<file path="src/rtl/gpio_chaser.sv">
// Memory-mapped LED/GPIO pattern sequencer: a programmable prescaler advances a
// rotate/bounce/hold pattern, with output invert and a sticky cycle-complete flag.
module gpio_chaser #(
  parameter int WIDTH       = 8,
  parameter int CNT_WIDTH   = 24,
  parameter int DEFAULT_DIV = 6000000
) (
  input  logic             clk,
  input  logic             rst,
  input  logic [3:0]       address,
  input  logic [31:0]      write_data,
  input  logic             we,
  input  logic             re,
  output logic [31:0]      read_data,
  output logic [WIDTH-1:0] led_out,
  output logic             step_pulse,
  output logic             cycle_irq
);

  typedef enum logic [1:0] {
    MODE_ROTL   = 2'b00,
    MODE_ROTR   = 2'b01,
    MODE_BOUNCE = 2'b10,
    MODE_HOLD   = 2'b11
  } mode_t;

  typedef enum logic [1:0] {
    REG_CTRL   = 2'b00,
    REG_DIV    = 2'b01,
    REG_SEED   = 2'b10,
    REG_STATUS = 2'b11
  } reg_t;

  logic                 en;
  mode_t                mode;
  logic                 inv;
  logic [CNT_WIDTH-1:0] div;
  logic [WIDTH-1:0]     seed;
  logic [WIDTH-1:0]     pattern;
  logic                 dir;
  logic [CNT_WIDTH-1:0] cnt;
  logic                 wrap;

  reg_t                 reg_sel;
  logic                 wr_ctrl, wr_div, wr_seed, wr_status;
  logic                 terminal;
  logic                 step;
  logic [WIDTH-1:0]     pat_next;
  logic                 dir_next;
  logic [31:0]          rd_mux;

  assign reg_sel   = reg_t'(address[3:2]);
  assign wr_ctrl   = we && (reg_sel == REG_CTRL);
  assign wr_div    = we && (reg_sel == REG_DIV);
  assign wr_seed   = we && (reg_sel == REG_SEED);
  assign wr_status = we && (reg_sel == REG_STATUS);

  // ">=" rather than "==" so lowering DIV below the running count steps at once.
  assign terminal  = (cnt >= div);
  // A SEED write reloads the pattern and restarts the period, so it suppresses the step.
  assign step      = en && terminal && !wr_seed;

  assign cycle_irq = wrap;

  // NOTE: every always_comb output gets a default before any branch, so no path
  // can leave it unassigned and infer a latch.
  always_comb begin
    pat_next = pattern;
    dir_next = dir;
    unique case (mode)
      MODE_ROTL: pat_next = {pattern[WIDTH-2:0], pattern[WIDTH-1]};
      MODE_ROTR: pat_next = {pattern[0], pattern[WIDTH-1:1]};
      MODE_BOUNCE: begin
        if (!dir) begin
          if (pattern[WIDTH-1]) begin
            dir_next = 1'b1;
            pat_next = {1'b0, pattern[WIDTH-1:1]};
          end else begin
            pat_next = {pattern[WIDTH-2:0], 1'b0};
          end
        end else begin
          if (pattern[0]) begin
            dir_next = 1'b0;
            pat_next = {pattern[WIDTH-2:0], 1'b0};
          end else begin
            pat_next = {1'b0, pattern[WIDTH-1:1]};
          end
        end
      end
      MODE_HOLD: pat_next = pattern;
      default:   pat_next = pattern;
    endcase
  end

  // For WIDTH > 16 the wrap/dir bits overlay the upper pattern bits in STATUS.
  always_comb begin
    rd_mux = '0;
    unique case (reg_sel)
      REG_CTRL:   rd_mux[3:0] = {inv, mode, en};
      REG_DIV:    rd_mux[CNT_WIDTH-1:0] = div;
      REG_SEED:   rd_mux[WIDTH-1:0] = seed;
      REG_STATUS: begin
        rd_mux[WIDTH-1:0] = pattern;
        rd_mux[16]        = wrap;
        rd_mux[17]        = dir;
      end
      default:    rd_mux = '0;
    endcase
  end

  // NOTE: sequential state uses non-blocking assignments only, so every register
  // here samples pre-edge values regardless of statement order.
  always_ff @(posedge clk) begin
    if (rst) begin
      en         <= 1'b0;
      mode       <= MODE_ROTL;
      inv        <= 1'b0;
      div        <= CNT_WIDTH'(DEFAULT_DIV - 1);
      seed       <= WIDTH'(1);
      pattern    <= WIDTH'(1);
      dir        <= 1'b0;
      cnt        <= '0;
      wrap       <= 1'b0;
      read_data  <= '0;
      led_out    <= '0;
      step_pulse <= 1'b0;
    end else begin
      if (wr_ctrl) begin
        en   <= write_data[0];
        mode <= mode_t'(write_data[2:1]);
        inv  <= write_data[3];
      end

      if (wr_div) div <= write_data[CNT_WIDTH-1:0];

      if (wr_seed) begin
        seed    <= write_data[WIDTH-1:0];
        pattern <= write_data[WIDTH-1:0];
        dir     <= 1'b0;
      end else if (step) begin
        pattern <= pat_next;
        dir     <= dir_next;
      end

      if (wr_seed || !en || terminal) cnt <= '0;
      else                            cnt <= cnt + CNT_WIDTH'(1);

      step_pulse <= step;

      // Set has priority over a software clear landing on the same edge.
      if (step && (pat_next == seed))         wrap <= 1'b1;
      else if (wr_status && write_data[16])   wrap <= 1'b0;

      if (re) read_data <= rd_mux;

      led_out <= en ? (pattern ^ {WIDTH{inv}}) : '0;
    end
  end

endmodule

</file>
<file path="config.mk">
export PLATFORM = asap7
export DESIGN_NAME = gpio_chaser
export DESIGN_NICKNAME = d
export VERILOG_FILES = /design/src/rtl/gpio_chaser.sv
export SDC_FILE = /design/constraint.sdc
export NUM_CORES = 1
export LEC_CHECK = 0
export ABC_AREA = 1
export ABC_CLOCK_PERIOD_IN_PS = 310
export BUFFER_PORTS_ARGS = -buffer_cell BUFx4_ASAP7_75t_R
export CAP_MARGIN = 0
export CELL_PAD_IN_SITES_DETAIL_PLACEMENT = 0
export CELL_PAD_IN_SITES_GLOBAL_PLACEMENT = 2
export CORE_UTILIZATION = 38
export CORNER = BC
export DETAILED_ROUTE_END_ITERATION = 7
export GPL_TIMING_DRIVEN = 0
export MAX_ROUTING_LAYER = M5
export PLACE_DENSITY_LB_ADDON = 0.1
export SKIP_LAST_GASP = 1
export SYNTH_ARGS = -nofsm -noshare
export SYNTH_HDL_FRONTEND = slang
export SYNTH_SLANG_ARGS = --single-unit
</file>
<file path="constraint.sdc">
# times in ps, capacitances in fF
create_clock -name clk -period 310 [get_ports clk]
set_clock_uncertainty 15 [all_clocks]
set_input_delay 62 -clock clk [delete_from_list [all_inputs] [get_ports clk]]
set_output_delay 62 -clock clk [all_outputs]
set_load 1 [all_outputs]
</file>
* Word level (Yosys, flattened, before mapping) *
Index checks and enable logic that the tools add are counted.

storage, ports and cells
  input bits = 40
  output and inout bits = 42
  logic and storage cells = 59
  bits in registers = 103

operators by class
  $add $sub $neg = 1
  order comparisons = 1
  bitwise logic cells = 2
  reduce and logical (&&, ||, !) cells = 20
  equality and inequality tests = 7
  muxes and demuxes = 16

operator list
  kind                                                                    number
  8-bit two-way mux                                                       6
  8-bit case mux with 4 select lines                                      1
  24-bit by 1-bit adder with 24-bit output (second input constant)        1
  24-bit greater-or-equal comparator                                      1
  4-bit case mux with 4 select lines                                      1
  4-bit case mux with 3 select lines                                      1
  2-bit equality test (second input constant)                             4
  8-bit equality test                                                     1
  1-bit logical AND                                                       8
  8-bit XOR                                                               1
  6-bit two-way mux                                                       1
  2-bit OR reduction                                                      3
  1-bit two-way mux                                                       5
  2-bit by 1-bit equality test with 1-bit output (second input constant)  2
  2-bit logical NOT                                                       2
  2-bit case mux with 2 select lines                                      1
  2-bit nonzero test                                                      2
  1-bit logical NOT                                                       2
  1-bit logical OR                                                        2
  2-bit AND reduction                                                     1
  1-bit inverter                                                          1

* Logic depth before layout (Yosys ltp) *
  word-level depth = 6
  gate-level depth with buffers = 14

* Least setup slack after synthesis *
Ideal clock, no wire load.

  kind = flip-flop to flip-flop
  start = register cnt[0]
  end = register cnt[18]
  clock period less this slack = 249.9 ps
  setup slack = 60.1 ps
  data required time = 279.9 ps
  library setup time = 15.1 ps
  stages on the path, launching flop included = 12
  buffers on the path = 0
  data arrival time = 219.8 ps
  cells stage by stage = DFFHQNx1 NOR2x2 NAND2x2 NOR2x2 NAND2x2 NOR2x2 NAND3x2 NOR2x2 NAND2x2 NOR2x2 XOR2x2 NOR2x2

between the ends
  word-level cells in the longest chain between the ends = 3
  elaborated cells on any way between the ends = 4
  classes of those cells = add/sub: 1; order compare: 1; reduce/logical: 2

ends and longest elaborated chain
  item                                RTL line  RTL
  start: declaration                  41        logic [CNT_WIDTH-1:0] cnt;
  start signal: assignment            146       else cnt <= cnt + CNT_WIDTH'(1);
  24-bit greater-or-equal comparator  59        assign terminal = (cnt >= div);
  1-bit logical OR                    145       if (wr_seed || !en || terminal) cnt <= '0;
  2-bit OR reduction (no line)        n/a

Parallel ways exist; a longest one is shown, timed or not.
A chain may end at the register's enable or synchronous reset.

* Final worst setup path *
Ends and elaborated chain as after synthesis.

==> flow_summary.yaml <==
floorplanning:
  chipWidth_um: 17.7
  boundaryPins: 82
  core.rowCount: 57
  die_area_um2: 314
  die-height_um: 17.7
  initial_standard_cell_utilization_of_the_core: 0.390
  core-area_um2: 241
clock_network:
  h_tree_depth: 3
  post_cts_resize_count: 0
  cts-root-buf: "BUFx4_ASAP7_75t_R"
  ctsHoldBuffers: 0
  clock_sinks: 103
  clock_tree_from_tritoncts: "built"
  path_clk_slew_ps: 23
  cts-root-to-sink-buffers: 2
  postCtsSetupBuffers: 0
  worst_skew_pair_later_pin_latency_ps: 53
  cts_inserted_buffers: 9
synthesis:
  post-synth-top-area-fraction: 0.320
  yosys_top_cell_by_area: "DFFHQNx1_ASAP7_75t_R"
  largest_cells_by_area_after_synthesis: "DFFHQNx1_ASAP7_75t_R 32%, NAND2x1_ASAP7_75t_R 8.8%, INVx1_ASAP7_75t_R 6.5%, AOI21x1_ASAP7_75t_R 6.3%, NOR2x1_ASAP7_75t_R 6.0%"
  synth.ff_latch_count: 103
  syn_inst: 798
  syn_avg_cell_area_um2: 0.118
  ys_warn_count: 1
  synthDistinctLibCells: 37
  synth_area_um2: 93.9
  yosysSeqAreaShare: 0.320
cells_and_area:
  area_growth_pct: 13.0
  layout.nets: 919
  instances_no_fill: 998
  drive_gt1_frac: 0.283
  number_of_antenna_repair_diodes: 0
timing:
  post-route-worst-setup-slack_ps: 41.0
  setup_total_negative_slack_ps: 0
  setup_viol_count_final: 0
  max_slew_margin: 0.782
  hold_viol: 0
  clock.fmax_ghz: 3.72
  final_max_slew_viol_count: 0
  whs_ps: 14.1
  period_needed_ps: 269
  worst_pin_slew_ps: 69.6
  layout_worst_path_cycle_share: 0.868
  grt_setup_unrepaired: "false"
power_and_ir_drop:
  clkPwrFrac: 0.295
  p_int_mw: 0.714
  leakage_nw: 66.2
  switchingPower_mw: 0.297
  power_mw: 1.01
  fraction_of_power_spent_switching_nets: 0.294
  ir_worst_vdd_mv: 3.36
  power_frac_seq: 0.524
  p_comb_frac: 0.181
  power.density_cell_area_nw_per_um2: 9530
outcome:
  status: "finished, final reports clean"
route:
  ant_nets: 0
  drt_drc_violations_left: 0
  post_drt_via_cell_ratio: 6.72
  dr_iter_0_viols: 114
  totalWireLength_um: 2270
  drt-wirelength-per-cell_um: 2.28
  drt_first_pass_iters: 4
  detailroute.via_count: 6705
global_routing:
  gr_usage_total: 0.114
  grt_remaining_overflow: 0
  global_route_wire_length_before_repair_um: 3470
  grt_start_max_net_pins: 18
  number_of_global_route_vias_before_repair: 6416
critical_path:
  critical_path_start_end_classification: "flop to flop"
  worstSetupEndpointType: "flop"
  crit_family: "simple AND/OR/NAND/NOR gates"
  worstPathArrival_ps: 298
  setup.worst_path.start_class: "flop"
  timing.critical_path.mode_cell: "NOR2x2_ASAP7_75t_R"
  timing.critical_path.fanout_max: 6
  critical_path_buf_inv_count: 0
  required_ps: 339
  cp_cell_instances: "NOR2x2, NAND2x2, NOR2x2, NAND2x2, NOR2x2, NAND3x2, NOR2x2, NAND2x2, NOR2x2, XOR2x2, NOR2x2"
  critical_path.max_stage_delay_ps: 54
  cpMaxStageDelayCell: "DFFHQNx1_ASAP7_75t_R"
worst_hold_path:
  worstHoldPathType: "input port to flop"
place:
  number_of_cells_in_the_design_after_placement: 982
  placed_wire_length_estimate_after_detailed_placement_um: 1790
  dp_worst_setup_slack_ps: 39.2
  place_congestion: 0.619
  place.port_buffers: 63
flow_run:
  max_cap_viol_count: 0
[per-layer routing]
metal,routed length [um],vias up,global-route usage
M4,115,59,0.0194
M6,0,0,-
M7,0,-,-
M5,53,0,0.0172
M2,944,3686,0.200
M1,-,2696,-
M3,1160,264,0.187
[placed cells by master (no fill, tap or decap), types with 2 or more instances in the layout]
master                      n
MAJx2_ASAP7_75t_R           2
AOI21x1_ASAP7_75t_R        51
AO21x1_ASAP7_75t_R         56
OR2x2_ASAP7_75t_R           3
INVx2_ASAP7_75t_R           5
XOR2x2_ASAP7_75t_R         13
NOR2x2_ASAP7_75t_R          7
AO22x1_ASAP7_75t_R         18
OA21x2_ASAP7_75t_R         40
BUFx6f_ASAP7_75t_R          4
NAND2x2_ASAP7_75t_R         5
OAI22x1_ASAP7_75t_R         2
BUFx2_ASAP7_75t_R          37
AND3x4_ASAP7_75t_R          3
AND3x1_ASAP7_75t_R         30
AOI22x1_ASAP7_75t_R         3
XNOR2x2_ASAP7_75t_R         6
XNOR2x1_ASAP7_75t_R         2
CKINVDCx5p33_ASAP7_75t_R    2
NAND3x1_ASAP7_75t_R        15
NAND2x1_ASAP7_75t_R        95
AND2x2_ASAP7_75t_R         18
TIELOx1_ASAP7_75t_R         8
BUFx4_ASAP7_75t_R          72
DFFHQNx1_ASAP7_75t_R      103
OA211x2_ASAP7_75t_R        18
INVx3_ASAP7_75t_R           4
AO221x1_ASAP7_75t_R         5
INVx1_ASAP7_75t_R         139
NOR2x1_ASAP7_75t_R         64
NOR3x1_ASAP7_75t_R          9
OAI21x1_ASAP7_75t_R        32
BUFx3_ASAP7_75t_R           5
[path summary, 6_finish.rpt]
check	from	to	slack [ps]	cells after the start
setup / recovery	cnt[0]	cnt[18]	41	11
hold / removal	write_data[18]	div[18]	14	2
setup reg to reg	cnt[0]	cnt[18]	41	11
hold reg to reg	cnt[23]	cnt[23]	26	1
[Yosys cell counts]
cell type	count
NOR2x2_ASAP7_75t_R	7
BUFx6f_ASAP7_75t_R	4
AO22x1_ASAP7_75t_R	18
OR2x2_ASAP7_75t_R	3
AND3x4_ASAP7_75t_R	3
INVx5_ASAP7_75t_R	1
AO221x1_ASAP7_75t_R	5
BUFx2_ASAP7_75t_R	37
AO21x1_ASAP7_75t_R	56
AOI21x1_ASAP7_75t_R	51
NOR3x1_ASAP7_75t_R	9
NAND3x2_ASAP7_75t_R	1
OA21x2_ASAP7_75t_R	40
OAI21x1_ASAP7_75t_R	32
BUFx3_ASAP7_75t_R	5
NOR2x1_ASAP7_75t_R	64
AND3x1_ASAP7_75t_R	30
DFFHQNx1_ASAP7_75t_R	103
AND2x2_ASAP7_75t_R	18
NAND3x1_ASAP7_75t_R	15
XOR2x2_ASAP7_75t_R	13
XNOR2x1_ASAP7_75t_R	2
INVx6_ASAP7_75t_R	1
INVx3_ASAP7_75t_R	1
OA211x2_ASAP7_75t_R	18
AND5x1_ASAP7_75t_R	1
XNOR2x2_ASAP7_75t_R	6
TIELOx1_ASAP7_75t_R	1
INVx2_ASAP7_75t_R	5
OAI22x1_ASAP7_75t_R	2
NAND2x1_ASAP7_75t_R	95
OR4x2_ASAP7_75t_R	1
AND4x1_ASAP7_75t_R	1
INVx1_ASAP7_75t_R	139
MAJx2_ASAP7_75t_R	2
AOI22x1_ASAP7_75t_R	3
NAND2x2_ASAP7_75t_R	5
[sequential cells by signal, indices dropped and copies added (netlist names)]
register    cells
cnt            24
en              1
seed            8
led_out         8
cycle_irq       1
mode            2
div            24
pattern         8
inv             1
read_data      24
step_pulse      1
dir             1
[stage by stage]
step           utilization  area (um^2)
4_1_cts              0.440          106
6_report             0.440          106
2_1_floorplan            -         94.2
5_1_grt              0.440          106
3_5_place_dp         0.431          104
3_3_place_gp         0.431          104
[power by group through the flow]
stage	combinational, mW	sequential [mW]	clock, mW
global placement	0.183	0.549	0
floorplan	0.134	0.548	0
detailed placement	0.183	0.549	0
global route	0.191	0.530	0.317
CTS	0.184	0.529	0.306
finish	0.183	0.529	0.299
[cells by family after synthesis]
group | Yosys count | share of synthesized area
adder cells (fa/ha/maj) | 2 | 0.00279
buffers and inverters | 193 | 0.111
AO/OA/AOI/OAI | 225 | 0.262
XOR/XNOR | 21 | 0.0362
AND/OR/NAND/NOR | 253 | 0.268
other | 1 | 0.000466
flip-flops | 103 | 0.320
[area by class of cell]
class                   instances  area, um^2
well taps                     114        3.32
multi-input cells             501        53.5
inverters                     147        6.66
plain buffers                  46        3.72
clock inverters                 5       0.860
clock buffers                  11        1.27
tie cells                       8       0.350
fillers                      1305         135
repair buffers                 63        6.43
flip-flops and latches        103        30.0
(Power assumes the default switching activity.)
